**config.mk**
```make
export PLATFORM = asap7
export DESIGN_NAME = multicycle_controller
export DESIGN_NICKNAME = d
export VERILOG_FILES = /design/src/rtl/multicycle_controller_pkg.sv /design/src/rtl/multicycle_controller_decoder.sv /design/src/rtl/multicycle_controller.sv
export SDC_FILE = /design/constraint.sdc
export NUM_CORES = 1
export LEC_CHECK = 0
export ABC_CLOCK_PERIOD_IN_PS = 280
export BUFFER_PORTS_ARGS = -buffer_cell BUFx2_ASAP7_75t_R
export CORE_MARGIN = 1
export CORE_UTILIZATION = 50
export CORNER = TC
export CTS_BUF_LIST = BUFx4_ASAP7_75t_R BUFx8_ASAP7_75t_R BUFx16f_ASAP7_75t_R
export DETAILED_ROUTE_END_ITERATION = 12
export HOLD_SLACK_MARGIN = 8.0
export PLACE_DENSITY = 0.88
export SETUP_SLACK_MARGIN = 2.0
export SLEW_MARGIN = 20
export SYNTH_ARGS = -nofsm -noshare
export SYNTH_HDL_FRONTEND = slang
export SYNTH_SLANG_ARGS = --single-unit
```
**constraint.sdc**
```tcl
# times in ps, capacitances in fF
create_clock -name clock -period 280 [get_ports clock]
set_clock_uncertainty 20 [all_clocks]
set_input_delay 56 -clock clock [delete_from_list [all_inputs] [get_ports clock]]
set_output_delay 56 -clock clock [all_outputs]
set_load 5 [all_outputs]
```
**src/rtl/multicycle_controller_pkg.sv**
```systemverilog
`default_nettype none
// ============================================================================
// cpu_ctrl_pkg : opcodes, state enum, mux encodings and ALU function codes
//                shared by the multicycle stack-CPU controller.
// Revision     : 1.0
// ============================================================================
package cpu_ctrl_pkg;

    localparam logic [4:0] c_op_push       = 5'b00000;
    localparam logic [4:0] c_op_pop        = 5'b00001;
    localparam logic [4:0] c_op_br         = 5'b10000;
    localparam logic [4:0] c_op_call       = 5'b10001;
    localparam logic [4:0] c_op_ret        = 5'b10010;
    localparam logic [1:0] c_op_alu_prefix = 2'b01;

    typedef enum logic [2:0] {
        ST_FETCH  = 3'd0,
        ST_DECODE = 3'd1,
        ST_MEM    = 3'd2,
        ST_WB     = 3'd3,
        ST_HALT   = 3'd4,
        ST_TRAP   = 3'd5
    } state_t;

    localparam logic [1:0] c_addr_pc    = 2'd0;
    localparam logic [1:0] c_addr_sp    = 2'd1;
    localparam logic [1:0] c_addr_sp_m1 = 2'd2;

    localparam logic [1:0] c_pc_inc = 2'd0;
    localparam logic [1:0] c_pc_rel = 2'd1;
    localparam logic [1:0] c_pc_mdr = 2'd2;

    localparam logic [2:0] c_alu_pass = 3'b000;
    localparam logic [2:0] c_alu_inc  = 3'b001;
    localparam logic [2:0] c_alu_add  = 3'b010;
    localparam logic [2:0] c_alu_neg  = 3'b011;
    localparam logic [2:0] c_alu_or   = 3'b100;
    localparam logic [2:0] c_alu_not  = 3'b101;
    localparam logic [2:0] c_alu_dec  = 3'b110;

    // Exactly one bit is set for any opcode.
    typedef struct packed {
        logic push;
        logic pop;
        logic alu;
        logic br;
        logic call;
        logic ret;
        logic halt;
        logic undef;
    } op_class_t;

endpackage
`default_nettype wire

```
**src/rtl/multicycle_controller_decoder.sv**
```systemverilog
`default_nettype none
// ============================================================================
// opcode_class_decoder : combinational IR[15:11] -> one-hot instruction class.
// Revision             : 1.0
// ============================================================================
module opcode_class_decoder
    import cpu_ctrl_pkg::*;
#(
    parameter logic [4:0] HALT_OPCODE = 5'b11111
) (
    input  logic [4:0] opcode,
    output op_class_t  op_class
);

    // HALT is matched first so a relocated HALT_OPCODE still yields one-hot.
    always_comb begin
        op_class = '0;
        if (opcode == HALT_OPCODE) begin
            op_class.halt = 1'b1;
        end else if (opcode[4:3] == c_op_alu_prefix) begin
            op_class.alu = 1'b1;
        end else begin
            case (opcode)
                c_op_push: op_class.push  = 1'b1;
                c_op_pop:  op_class.pop   = 1'b1;
                c_op_br:   op_class.br    = 1'b1;
                c_op_call: op_class.call  = 1'b1;
                c_op_ret:  op_class.ret   = 1'b1;
                default:   op_class.undef = 1'b1;
            endcase
        end
    end

endmodule
`default_nettype wire

```
**src/rtl/multicycle_controller.sv**
```systemverilog
`default_nettype none
// ============================================================================
// multicycle_controller : FETCH/DECODE/MEM/WB sequencer for the 16-bit stack
//                         CPU. ILLEGAL_TRAP_EN adds TRAP state and illegal port.
// Revision              : 1.0
// ============================================================================
module multicycle_controller
    import cpu_ctrl_pkg::*;
#(
    parameter logic [4:0]  HALT_OPCODE = 5'b11111,
    parameter int unsigned WAIT_MAX    = 15
) (
    input  logic        clock,
    input  logic        reset,
    input  logic [15:0] ir,
    input  logic        mem_ready,
    input  logic        cond_true,
    output logic        ld_ir,
    output logic        ld_mdr,
    output logic        ld_pc,
    output logic        ld_sp,
    output logic        ld_reg,
    output logic        ld_flg,
    output logic        mem_req,
    output logic        mem_we,
    output logic [1:0]  addr_sel,
    output logic        din_sel,
    output logic        sp_dec,
    output logic [1:0]  pc_sel,
    output logic        reg_src,
    output logic [2:0]  func_sel,
    output logic [2:0]  reg_sel,
    output logic [3:0]  cond_sel,
    output logic        halted,
`ifdef ILLEGAL_TRAP_EN
    output logic        illegal,
`endif
    output logic        mem_timeout
);

    localparam logic [3:0] c_wait_max = WAIT_MAX[3:0];
    localparam logic [3:0] c_wait_pre = c_wait_max - 4'd1;

    state_t      state_q, state_d;
    logic [15:0] ir_q, ir_d;
    logic [3:0]  wait_q, wait_d;
    op_class_t   w_cls;
    logic        w_unused;

    opcode_class_decoder #(
        .HALT_OPCODE (HALT_OPCODE)
    ) u_decoder (
        .opcode   (ir_q[15:11]),
        .op_class (w_cls)
    );

    // IR[6:3] only feeds the datapath offset adder.
    assign w_unused = ^{ir_q[6:3], w_cls.undef};

    always_ff @(posedge clock) begin
        if (reset) begin
            state_q <= ST_FETCH;
            ir_q    <= '0;
            wait_q  <= '0;
        end else begin
            state_q <= state_d;
            ir_q    <= ir_d;
            wait_q  <= wait_d;
        end
    end

    always_comb begin
        state_d     = state_q;
        ir_d        = ir_q;
        wait_d      = 4'd0;
        ld_ir       = 1'b0;
        ld_mdr      = 1'b0;
        ld_pc       = 1'b0;
        ld_sp       = 1'b0;
        ld_reg      = 1'b0;
        ld_flg      = 1'b0;
        mem_req     = 1'b0;
        mem_we      = 1'b0;
        addr_sel    = c_addr_pc;
        din_sel     = 1'b0;
        sp_dec      = 1'b0;
        pc_sel      = c_pc_inc;
        reg_src     = 1'b0;
        func_sel    = c_alu_pass;
        reg_sel     = 3'd0;
        cond_sel    = 4'd0;
        halted      = 1'b0;
        mem_timeout = 1'b0;
`ifdef ILLEGAL_TRAP_EN
        illegal     = 1'b0;
`endif

        // Outputs stay quiet for the whole reset cycle, whatever the state.
        if (!reset) begin
            reg_sel  = ir_q[2:0];
            cond_sel = ir_q[10:7];
            func_sel = w_cls.alu ? ir_q[13:11] : c_alu_pass;

            unique case (state_q)
                ST_FETCH: begin
                    mem_req  = 1'b1;
                    addr_sel = c_addr_pc;
                    if (mem_ready) begin
                        ld_ir   = 1'b1;
                        ir_d    = ir;
                        state_d = ST_DECODE;
                    end else begin
                        mem_timeout = (wait_q == c_wait_pre);
                        wait_d      = (wait_q == c_wait_max) ? wait_q : wait_q + 4'd1;
                    end
                end
                ST_DECODE: begin
                    if (w_cls.halt) begin
                        state_d = ST_HALT;
                    end else if (w_cls.push | w_cls.pop | w_cls.alu | w_cls.call | w_cls.ret) begin
                        state_d = ST_MEM;
`ifdef ILLEGAL_TRAP_EN
                    end else if (w_cls.undef) begin
                        state_d = ST_TRAP;
`endif
                    end else begin
                        state_d = ST_WB;
                    end
                end
                ST_MEM: begin
                    mem_req = 1'b1;
                    if (w_cls.push | w_cls.call) begin
                        mem_we   = 1'b1;
                        addr_sel = c_addr_sp_m1;
                        din_sel  = w_cls.call;
                    end else begin
                        addr_sel = c_addr_sp;
                    end
                    if (mem_ready) begin
                        ld_mdr  = w_cls.pop | w_cls.alu | w_cls.ret;
                        state_d = ST_WB;
                    end else begin
                        mem_timeout = (wait_q == c_wait_pre);
                        wait_d      = (wait_q == c_wait_max) ? wait_q : wait_q + 4'd1;
                    end
                end
                ST_WB: begin
                    ld_pc   = 1'b1;
                    state_d = ST_FETCH;
                    if (w_cls.push) begin
                        ld_sp  = 1'b1;
                        sp_dec = 1'b1;
                    end
                    if (w_cls.pop) begin
                        ld_reg  = 1'b1;
                        reg_src = 1'b1;
                        ld_sp   = 1'b1;
                    end
                    if (w_cls.alu) begin
                        ld_reg = 1'b1;
                        ld_flg = 1'b1;
                    end
                    if (w_cls.br) begin
                        pc_sel = cond_true ? c_pc_rel : c_pc_inc;
                    end
                    if (w_cls.call) begin
                        ld_sp  = 1'b1;
                        sp_dec = 1'b1;
                        pc_sel = c_pc_rel;
                    end
                    if (w_cls.ret) begin
                        ld_sp  = 1'b1;
                        pc_sel = c_pc_mdr;
                    end
                end
                ST_HALT: begin
                    halted = 1'b1;
                end
                ST_TRAP: begin
                    halted = 1'b1;
`ifdef ILLEGAL_TRAP_EN
                    illegal = 1'b1;
`endif
                end
                default: begin
                    state_d = ST_FETCH;
                end
            endcase
        end
    end

endmodule
`default_nettype wire

```
======== After elaboration in Yosys (flattened, before gate mapping) ========
Index checks and enable logic that the tools add are counted.
storage, ports and cells
  bits in registers ....................... 23
  input bits .............................. 20
  output and inout bits ................... 27
  logic and storage cells ................. 102
operators by class
  add/subtract/negate cells ............... 1
  eq/ne operators ......................... 15
  multiplexer cells ....................... 67
  bitwise operators ....................... 9
  reduce and logical (&&, ||, !) cells .... 7
operator list
  operator                                             count
  two-way mux 1 bit                                    49
  two-way mux 3 bit                                    7
  equality test 5 bit, second input constant           4
  two-way mux 2 bit                                    8
  one-hot mux 3 bit (4 select lines)                   1
  equality test 4 bit, second input constant           2
  OR 1 bit                                             7
  equality test 3 x 2 -> 1 bit, second input constant  2
  equality test 3 bit, second input constant           2
  two-way mux 6 bit                                    1
  equality test 5 x 1 -> 1 bit, second input constant  1
  zero test 5 bit                                      1
  adder 4 x 1 -> 4 bit, second input constant          1
  two-way mux 4 bit                                    1
  != test 2 bit, second input constant                 2
  OR reduction 2 bit                                   2
  equality test 3 x 1 -> 1 bit, second input constant  1
  zero test 3 bit                                      1
  AND reduction 3 bit                                  1
  OR reduction 3 bit                                   1
  equality test 2 x 1 -> 1 bit, second input constant  1
  NOT 1 bit                                            2
  AND reduction 2 bit                                  1

======== Logic depth before layout (Yosys ltp) ========
Gate-level depths: netlist (run 1).
  depth after elaboration ................. 11
  gate-level depth with buffers ........... 7
  depth with buffers taken out ............ 4

======== Hierarchy ========
From an unflattened synthesis (run 1), not the netlist that was laid out.
second synthesis, totals
  cells, all modules ...................... 148
  area, all modules ....................... 17.583 µm²
modules (own cells, without submodules)
  module                 instances  cells each  area each (µm²)  sequential area each (µm²)
  multicycle_controller  1          130         16.023           5.540
  opcode_class_decoder   1          18          1.560            0.000

======== Worst setup path before layout (run 1) ========
Ideal clock, no wire load.
  path type ............................... register to output
  from .................................... register ir_q[15]
  to ...................................... output port addr_sel[1]
  data arrival time ....................... 223.5 ps
  data required time ...................... 204.0 ps
  slack ................................... -19.5 ps
  stages on the path, launching flop included .. 7
  buffers on the path ..................... 2
  cell sequence ........................... DFFHQNx1 BUFx2 XNOR2x2 NAND2x1 OR3x1 INVx1 BUFx2
on the way
  longest elaborated chain between the ends .. 8
  elaborated cells between the ends (all ways) .. 13
  classes of those cells .................. eq/ne: 3; mux: 8; bitwise: 1; reduce/logical: 1
RTL lines
  what                                                    line                                 RTL
  start: declaration                                      multicycle_controller.sv:45          logic [15:0] ir_q, ir_d;
  start signal: assignment                                multicycle_controller.sv:67          ir_q <= ir_d;
  equality test 5 bit or zero test 5 bit (tied branches)  multicycle_controller_decoder.sv:23  case (opcode)
  two-way mux 1 bit                                       multicycle_controller_decoder.sv:23
  two-way mux 3 bit or two-way mux 2 bit (tied branches)  multicycle_controller_decoder.sv:20  end else if (opcode[4:3] == c_op_alu_prefix) begin
  two-way mux 6 bit *                                     multicycle_controller_decoder.sv:18  if (opcode == HALT_OPCODE) begin
  OR 1 bit *                                              multicycle_controller.sv:132         if (w_cls.push | w_cls.call) begin
  two-way mux 2 bit *                                     multicycle_controller.sv:132
  two-way mux 2 bit *                                     multicycle_controller.sv:104         unique case (state_q)
  two-way mux 2 bit *                                     multicycle_controller.sv:99          if (!reset) begin
  end: declaration                                        multicycle_controller.sv:26          output logic [1:0] addr_sel,
Every way passes the cells marked *; elsewhere a longest branch is shown, timed or not.

======== Worst setup path in the final report (run 1) ========
  from .................................... register ir_q[12]
  to ...................................... output port ld_reg
on the way
  longest elaborated chain between the ends .. 8
  elaborated cells between the ends (all ways) .. 9
  classes of those cells .................. eq/ne: 2; mux: 7
RTL lines
  what                          line                                 RTL
  equality test 5 x 1 -> 1 bit  multicycle_controller_decoder.sv:23
  two-way mux 1 bit             multicycle_controller_decoder.sv:23
  two-way mux 2 bit             multicycle_controller_decoder.sv:20
  two-way mux 6 bit *           multicycle_controller_decoder.sv:18
  two-way mux 1 bit             multicycle_controller.sv:154         if (w_cls.pop) begin
  two-way mux 1 bit *           multicycle_controller.sv:159         if (w_cls.alu) begin
  two-way mux 1 bit *           multicycle_controller.sv:104
  two-way mux 1 bit *           multicycle_controller.sv:99
  end: declaration              multicycle_controller.sv:22          output logic ld_reg,
Marked as above.

==> impl.org, run 1 <==
** Logic synthesis
- Async set or reset register ratio after synthesis :: 0%
- Parity-gate share of the synthesized area counting xor and xnor cells :: 0.9919%
- The number of nets in the synthesized netlist is 152.
- Post-Synthesis Cells :: 132
- Yosys attributes the largest share of cell area to DFFHQNx1_ASAP7_75t_R (34%), OA211x2_ASAP7_75t_R (8.7%), AND3x1_ASAP7_75t_R (8.1%), NOR2x1_ASAP7_75t_R (8.1%), NAND2x1_ASAP7_75t_R (7.6%).
- Sequential-to-total area share from yosys stat :: between 30% and 40%
- In this run the mean area of a mapped cell was about 0.12 um2.
- For this run, the number of Yosys warnings is 1.
- By area, the combinational part of the netlist is dominated by simple AND/OR/NAND/NOR gates.
- Number of flip-flops and latches in the synthesized netlist :: 19
- The synthesized design spends more area on one cell type than any other, namely DFFHQNx1_ASAP7_75t_R.
- The synthesized netlist devotes 0% of its cell area to adder and majority cells.
- After synthesis the cells add up to 16.17 um2.
- The synthesized netlist devotes between 15 and 20% of its cell area to compound gates.
- Leading cell type by number of instances after synthesis :: DFFHQNx1_ASAP7_75t_R
- Post-synth top area share :: 34.27%
- Commonest cells post-synth :: DFFHQNx1_ASAP7_75t_R (19), AND3x1_ASAP7_75t_R (15), NOR2x1_ASAP7_75t_R (15)
- Summing the areas of all and, or, nand and nor instances in the mapped netlist gives 35.62% of the synthesized area.
- Among all flip-flop cells after synthesis, the most frequent one is DFFHQNx1_ASAP7_75t_R.
- The synthesized netlist contains 26 unique library cells.

** GRT
- Maximum number of pins on one net before global-route repair :: 25
- Remaining global-route overflow :: 0
- In the global route stage, overall resource usage came out at approximately 8.1%.
- Wire length of the first global-routing pass :: around 620 um
- The number of global-route vias before repair is between 1000 and 1500.

** Route
- Remaining antenna violation count after routing :: 0
- Before antenna repair, the detailed router went through 2 iterations.
- After the first detailed-routing iteration, the DRC count stood at 19.
- Number of remaining DRC errors :: 0
- DR vias/cell :: about 6
- Drt total wl :: 375 um
- The detailed router placed 1452 vias in this run.
- Average wire length per cell after detail routing :: roughly 1.6 um

** STA
- Headroom to the max-slew limit :: 80.82%
- After layout, the worst path uses 116.7% of the clock period.
- Final setup fails :: 19
- Setup repair after global routing could not meet its margin everywhere.
- After layout, the minimum clock period comes to 326.7 ps.
- Across all setup checks in the final design, the least slack found is -46.70 ps.
- Slew at the pin closest to its max-slew limit :: just over 60 ps
- Worst slack on hold paths :: roughly 15 ps
- The number of slew-limit violations in the final report is 0.
- Timing would allow up to 3061 MHz.
- Final hold violation count :: 0

** Final layout
- Of the cells placed in the final design, the portion with a size suffix greater than 1 is 58.71%.
- Final net count :: 222
- Antenna diodes :: 0
- From synthesis to final layout, the design area changed by 49.51%.

** Worst setup path
- Data arrival time at the worst-slack endpoint :: around 250 ps
- STA classifies the critical path startpoint as a flip-flop.
- The worst setup path is of the reg -> out kind.
- Crit end category :: primary output
- For the worst setup path, the data required time is 204 ps.
- Worst-path fanout max :: 4
- Across all register-to-register paths, the minimum setup slack is between 15 and 20 ps.

** CTS
- CTS H-tree lvls :: 1
- Clock buffer count from CTS :: 3
- After clock tree synthesis, the clock-pin slew on the worst setup and hold paths is ~21 ps.
- Later-pin clock latency in the skew report :: a little over 50 ps
- Buffer type at the clock tree root :: BUFx4_ASAP7_75t_R
- Sink count of the clock tree :: 19
- Clock tree buffer depth :: 2
- TritonCTS built the clock tree.

** Power and ir drop
- Total power for the finished layout comes to 226.3 uW.
- For this design the ratio of total power to cell area is ~9400 mW/mm2.
- Leak :: 25.94 nW
- Largest vdd supply drop :: 5.284 mV

** Floorplan
- The initialized floorplan defines 20 standard-cell rows.
- Die Span Y :: roughly 7.7 um
- Starting Density :: between 50 and 60%
- Area of the die :: 59.07 um2
- The total area inside the core boundary comes to 30.33 um2.
- The die is 7.686 um wide.
- Number of top-level pins :: 47

** Run
- The tool flagged a number of max-cap violations equal to 0.

** Run status
- Status :: finished with violations
- Violated checks :: negative setup slack

** Worst hold path
- Hold/Removal Path Class :: in -> reg

** Placement
- After legalization and detailed placement, the total HPWL measured 271.9 um.
- Buffers placed on the I/O ports in this run total 42.
- Routability-driven placement finished with a final weighted congestion of 0.5193.
-- final cells by class --
type	count	area, um2
clock buffer	4	0.4082
fill	149	6.153
inverter	11	0.5978
multi-input combinational	90	9.302
sequential	19	5.540
tap	40	1.166
timing repair buffer	77	7.159
-- placed cells by master (no fill, tap or decap) --
cell	instances
BUFx3_ASAP7_75t_R	41
BUFx2_ASAP7_75t_R	23
DFFHQNx1_ASAP7_75t_R	19
NAND2x1_ASAP7_75t_R	14
AND3x1_ASAP7_75t_R	13
NOR2x1_ASAP7_75t_R	13
BUFx6f_ASAP7_75t_R	13
OA211x2_ASAP7_75t_R	12
INVx1_ASAP7_75t_R	6
OA21x2_ASAP7_75t_R	5
OR3x1_ASAP7_75t_R	5
AO21x1_ASAP7_75t_R	4
BUFx4_ASAP7_75t_R	4
INVx2_ASAP7_75t_R	3
AND4x2_ASAP7_75t_R	3
NOR2x2_ASAP7_75t_R	2
AND2x2_ASAP7_75t_R	2
AND2x4_ASAP7_75t_R	2
OAI21x1_ASAP7_75t_R	2
AND3x4_ASAP7_75t_R	1
INVx4_ASAP7_75t_R	1
NAND2x2_ASAP7_75t_R	1
OR2x6_ASAP7_75t_R	1
INVx3_ASAP7_75t_R	1
XNOR2x2_ASAP7_75t_R	1
NOR3x1_ASAP7_75t_R	1
AND4x1_ASAP7_75t_R	1
AND3x2_ASAP7_75t_R	1
OR4x1_ASAP7_75t_R	1
AOI21x1_ASAP7_75t_R	1
OR5x1_ASAP7_75t_R	1
OR2x2_ASAP7_75t_R	1
AO32x1_ASAP7_75t_R	1
AOI211x1_ASAP7_75t_R	1
-- worst max-delay path: stages, from the launching register on --
cell                  delay [ps]
DFFHQNx1_ASAP7_75t_R          70
AND3x4_ASAP7_75t_R            36
AO21x1_ASAP7_75t_R            24
BUFx3_ASAP7_75t_R             20
AND3x1_ASAP7_75t_R            24
BUFx3_ASAP7_75t_R             24
-- layer usage --
| metal | vias up | wire length, um | track usage (%) |
|---|---|---|---|
| M1 | 585 | - | - |
| M2 | 739 | 124 | 15.74 |
| M3 | 110 | 184 | 17.09 |
| M4 | 18 | 50 | 3.534 |
| M5 | 0 | 16 | 2.742 |
| M6 | 0 | 0 | 0 |
| M7 | - | 0 | 0 |
-- repair_timing --
action	4_1_cts	5_1_grt
resized for setup	46	6
setup buffers	13	4
hold buffers	1	0
endpoints found under the hold margin	1	0
pin swaps	9	4
setup endpoints to repair	20	20
-- kinds of logic after synthesis --
family,Yosys count
simple gates,63
compound gates,26
buf+inv,23
flops,19
xor+xnor,1
-- metrics by stage --
stage	setup WS [ps]	utilization, %	cells	setup TNS, ps	area [um2]
CTS	-45.50	77.40	237	-606.4	23.47
detailed placement	-4.409	68.85	220	-4.409	20.88
finish	-46.70	79.71	241	-687.5	24.17
global route	-52.31	79.71	241	-802.0	24.17
global placement	-2.454	68.85	220	-2.454	20.88
floorplan	0.5329	-	132	0	16.27
-- final timing paths --
kind | start | endpoint | cells past startpoint
setup / recovery | ir_q[12] | ld_reg | 5
setup reg to reg | ir_q[11] | state_q[0] | 6
hold / removal | ir[7] | ir_q[7] | 2
hold reg to reg | wait_q[3] | wait_q[3] | 1
-- sequential cells by signal (all words and copies together), names as in the netlist --
register	flops
ir_q	12
wait_q	4
state_q	3
-- power breakdown --
group	internal [mW]	leakage (nW)	switching (mW)	total (mW)
clock network	0.0257	0.477	0.0241	0.0498
logic	0.0435	21.2	0.0376	0.0811
registers	0.0890	4.27	0.00640	0.0954
total	0.158	25.9	0.0680	0.226
Note: power is estimated with default switching activity, not from simulation.
==> run 2, diff against run 1 <==
Settings changed: REMOVE_ABC_BUFFERS set to 1.
==> run 2 against run 1 <==
Effect of this change:
- the flow still finishes with violations (negative setup slack)
- via count is 1.9% lower
- first-iteration DRC count increased to 2.8 times the previous value
- register-to-register slack lost 47 ps
- critical path depth unchanged
- worst setup slack better by 0.069 ps
- global-route usage shrank 0.32 points
- die area unchanged
- combinational power up 5.4%
- count of clock-buffer cells in the layout is the same
- non-clock buffer count is 4 higher
- worst hold slack worse by 1.4 ps
- critical path type unchanged
==> impl.org, run 2 (synthesized netlist as in run 1, its figures left out) <==
** Run status
- Status: finished with violations (unchanged).
- Violated checks: negative setup slack (unchanged).

** Floorplan
- Core footprint :: 30.33 um2 (unchanged)
- The count of pins on the block boundary is 47 (unchanged).
- Width of the die :: 7.686 um (unchanged)
- Row count :: 20 (unchanged)
- The area of the die was 59.07 um2 (unchanged).
- Die Span Y :: 7.686 um (unchanged)
- The initial cell density of the core was 53.32% (unchanged).

** Placement
- Worst-case setup slack after placement :: -1.537 ps (was -4.409 ps)
- Placer's final routability congestion estimate :: 0.5195 (was 0.5193)
- The post-placement cell count came to 219 (was 220).
- # port buffers :: 42 (unchanged)
- The final HPWL from detailed placement is 264.8 um (was 271.9 um).

** GRT
- M3 track utilization from global routing :: 15.81% (was 17.09%)
- Global-route M2 utilization :: 15.38% (was 15.74%)
- The wire length of the first global-routing pass was 596 um (was 623 um).
- The sum of overflow across all layers after global routing was 0 (unchanged).
- Maximum number of pins on one net before global-route repair :: 25 (unchanged)
- The combined global-route utilization of all metal layers was 7.743% (was 8.067%).
- The most congested layer reported by global routing was M3 (unchanged).
- The number of global-route vias before repair is 1402 (was 1449).
- The global routing M4 resource utilization was 3.110% (was 3.534%).

** STA
- The time the final worst path needs with I/O delays and setup is 326.6 ps (was 326.7 ps).
- Setup repair after global routing missed its margin :: true (unchanged)
- Final clock period utilization by the worst path :: 116.7% (about the same)
- Worst slack on hold paths :: 13.55 ps (was 14.92 ps)
- Final max-slew violation count :: 0 (unchanged)
- Headroom to the max-slew limit :: 80.60% (was 80.82%)
- Final setup fails :: 32 (was 19)
- The top achievable clock speed is 3062 MHz (was 3061 MHz).
- Slew at the pin closest to its max-slew limit :: 62.09 ps (was 61.37 ps)
- The least setup slack across all paths after layout is -46.63 ps (was -46.70 ps).
- Final hold violation count :: 0 (unchanged)

** Final layout
- The most common cell after layout, fill and taps aside is BUFx3_ASAP7_75t_R (unchanged).
- The share of layout cells above drive strength 1 is 58.05% (was 58.71%).
- The storage element area is 5.540 um2 (unchanged).
- Leading registers by flop count: ir_q x12, wait_q x4, state_q x3 (unchanged).
- Flip-flop count of the largest register after layout :: 12 (unchanged)
- Final net count :: 226 (was 222)
- The area of combinational cells with multiple inputs is 9.156 um2 (was 9.302 um2).
- Antenna diodes :: 0 (unchanged)
- The final instance count without filler cells was 245 (was 241).
- Commonest cells after routing, fill and taps aside: BUFx3_ASAP7_75t_R (50), BUFx2_ASAP7_75t_R (23), DFFHQNx1_ASAP7_75t_R (19) (was BUFx3_ASAP7_75t_R (41), BUFx2_ASAP7_75t_R (23), DFFHQNx1_ASAP7_75t_R (19)).
- The area growth from synthesis to layout was 49.60% (was 49.51%).
- Fillers :: 132 (was 149)
- The top register by number of flip-flops is ir_q (unchanged).

** Worst setup path
- The maximum fanout along the worst path was 4 (unchanged).
- The kind of end point of the critical path was a primary output (unchanged).
- The category of the critical setup timing path is reg -> out (unchanged).
- Beginning of the critical path :: ir_q[15] (was ir_q[12])
- The nature of the critical path startpoint is a flip-flop (unchanged).
- The arrival time of data at the critical path endpoint was 251 ps (about the same).
- Data required time at the worst endpoint :: 204 ps (about the same)
- Critical R2R Launch :: state_q[0] (was ir_q[11])

** CTS
- Clock buffer count from CTS :: 3 (unchanged)
- CTS tree :: built (unchanged)
- CTS H-tree lvls :: 1 (unchanged)
- The maximum clock insertion buffer count came to 2 (unchanged).
- Clock input transition at the sequential cells of the worst setup and hold paths :: 22 ps (was 21 ps)
- Sink count of the clock tree :: 19 (unchanged)
- The insertion delay of the later-clocked pin in the worst-skew pair came to 52 ps (was 51 ps).
- Buffer type at the clock tree root :: BUFx4_ASAP7_75t_R (unchanged)

** Route
- Remaining antenna violation count after routing :: 0 (unchanged)
- Vias after detailed routing :: 1425 (was 1452)
- The sum of routed wire length over all layers was 388 um (was 375 um).
- The count of TritonRoute iterations in the first routing pass came to 2 (unchanged).
- Average wire length per cell after detail routing :: 1.584 um (was 1.556 um)
- The number of vias per cell after detailed routing was 5.816 (was 6.025).
- Number of remaining DRC errors :: 0 (unchanged)
- The initial DRC count was 54 (was 19).

** Worst hold path
- The critical hold path startpoint is ir[1] (was ir[7]).
- Hold/Removal Path Class :: in -> reg (unchanged)

** Run
- The number of max-capacitance violations reported was 0 (unchanged).

** Power and ir drop
- The total power after layout was 231.9 uW (was 226.3 uW).
- The largest vdd supply drop came to 6.680 mV (was 5.284 mV).
- Power per cell area :: 9585 mW/mm2 (was 9362 mW/mm2)
- The total leakage power was 25.42 nW (was 25.94 nW).
-- run 2: cell types whose count changed in the layout (fill, tap and decap cells not counted), sizes merged --
cell  delta
BUF      +4
-- run 2: path summary, 6_finish.rpt --
kind,slack [ps],cells past startpoint,endpoint
worst max-delay path,-47,5,ld_mdr
worst min-delay path,14,2,ir_q[1]
worst min register to register,52,1,wait_q[3]
worst max register to register,-28,10,ir_q[14]
-- run 2: repair_timing --
action / 4_1_cts / 5_1_grt
hold buffers: 1 / 0
hold endpoints to repair: 1 / 0
endpoints found under the setup margin: 20 / 20
gates resized for setup: 39 / 7
setup buffers: 12 / 11
pin swaps: 13 / 8
-- run 2: area by class of cell --
type,instances,share of cell area (%)
inverters,11,2.411
flip-flops and latches,19,22.91
well taps,40,4.822
multi-input cells,90,37.85
clock buffers,4,1.688
repair buffers,81,30.32
-- run 2: power breakdown --
| group | total [mW] | switching (mW) | internal [mW] |
|---|---|---|---|
| clock | 0.0501 | 0.0244 | 0.0257 |
| sequential | 0.0962 | 0.00719 | 0.0891 |
| combinational | 0.0855 | 0.0380 | 0.0474 |
-- run 2: metrics by stage --
step	instance area, um2	setup TNS (ps)	utilization [%]
global placement	20.67	-0.6471	68.17
CTS	22.98	-576.8	75.77
floorplan	14.84	-157.5	-
global route	24.19	-1111	79.76
detailed placement	20.67	-1.537	68.17
finish	24.19	-956.2	79.76
-- run 2: routing by layer --
| metal | wire (um) | up-vias | part of all wire [%] |
|---|---|---|---|
| M1 | - | 593 | - |
| M2 | 139 | 736 | 36 |
| M3 | 193 | 79 | 50 |
| M4 | 38 | 17 | 9.8 |
| M5 | 17 | 0 | 4.4 |
| M6 | 0 | 0 | 0 |
| M7 | 0 | - | 0 |
-- run 2: critical path, cell delays in order, from the launching register on --
cell	delay, ps
DFFHQNx1_ASAP7_75t_R	70
NOR2x1_ASAP7_75t_R	23
AND4x1_ASAP7_75t_R	39
AO21x1_ASAP7_75t_R	19
AND3x1_ASAP7_75t_R	24
BUFx3_ASAP7_75t_R	23
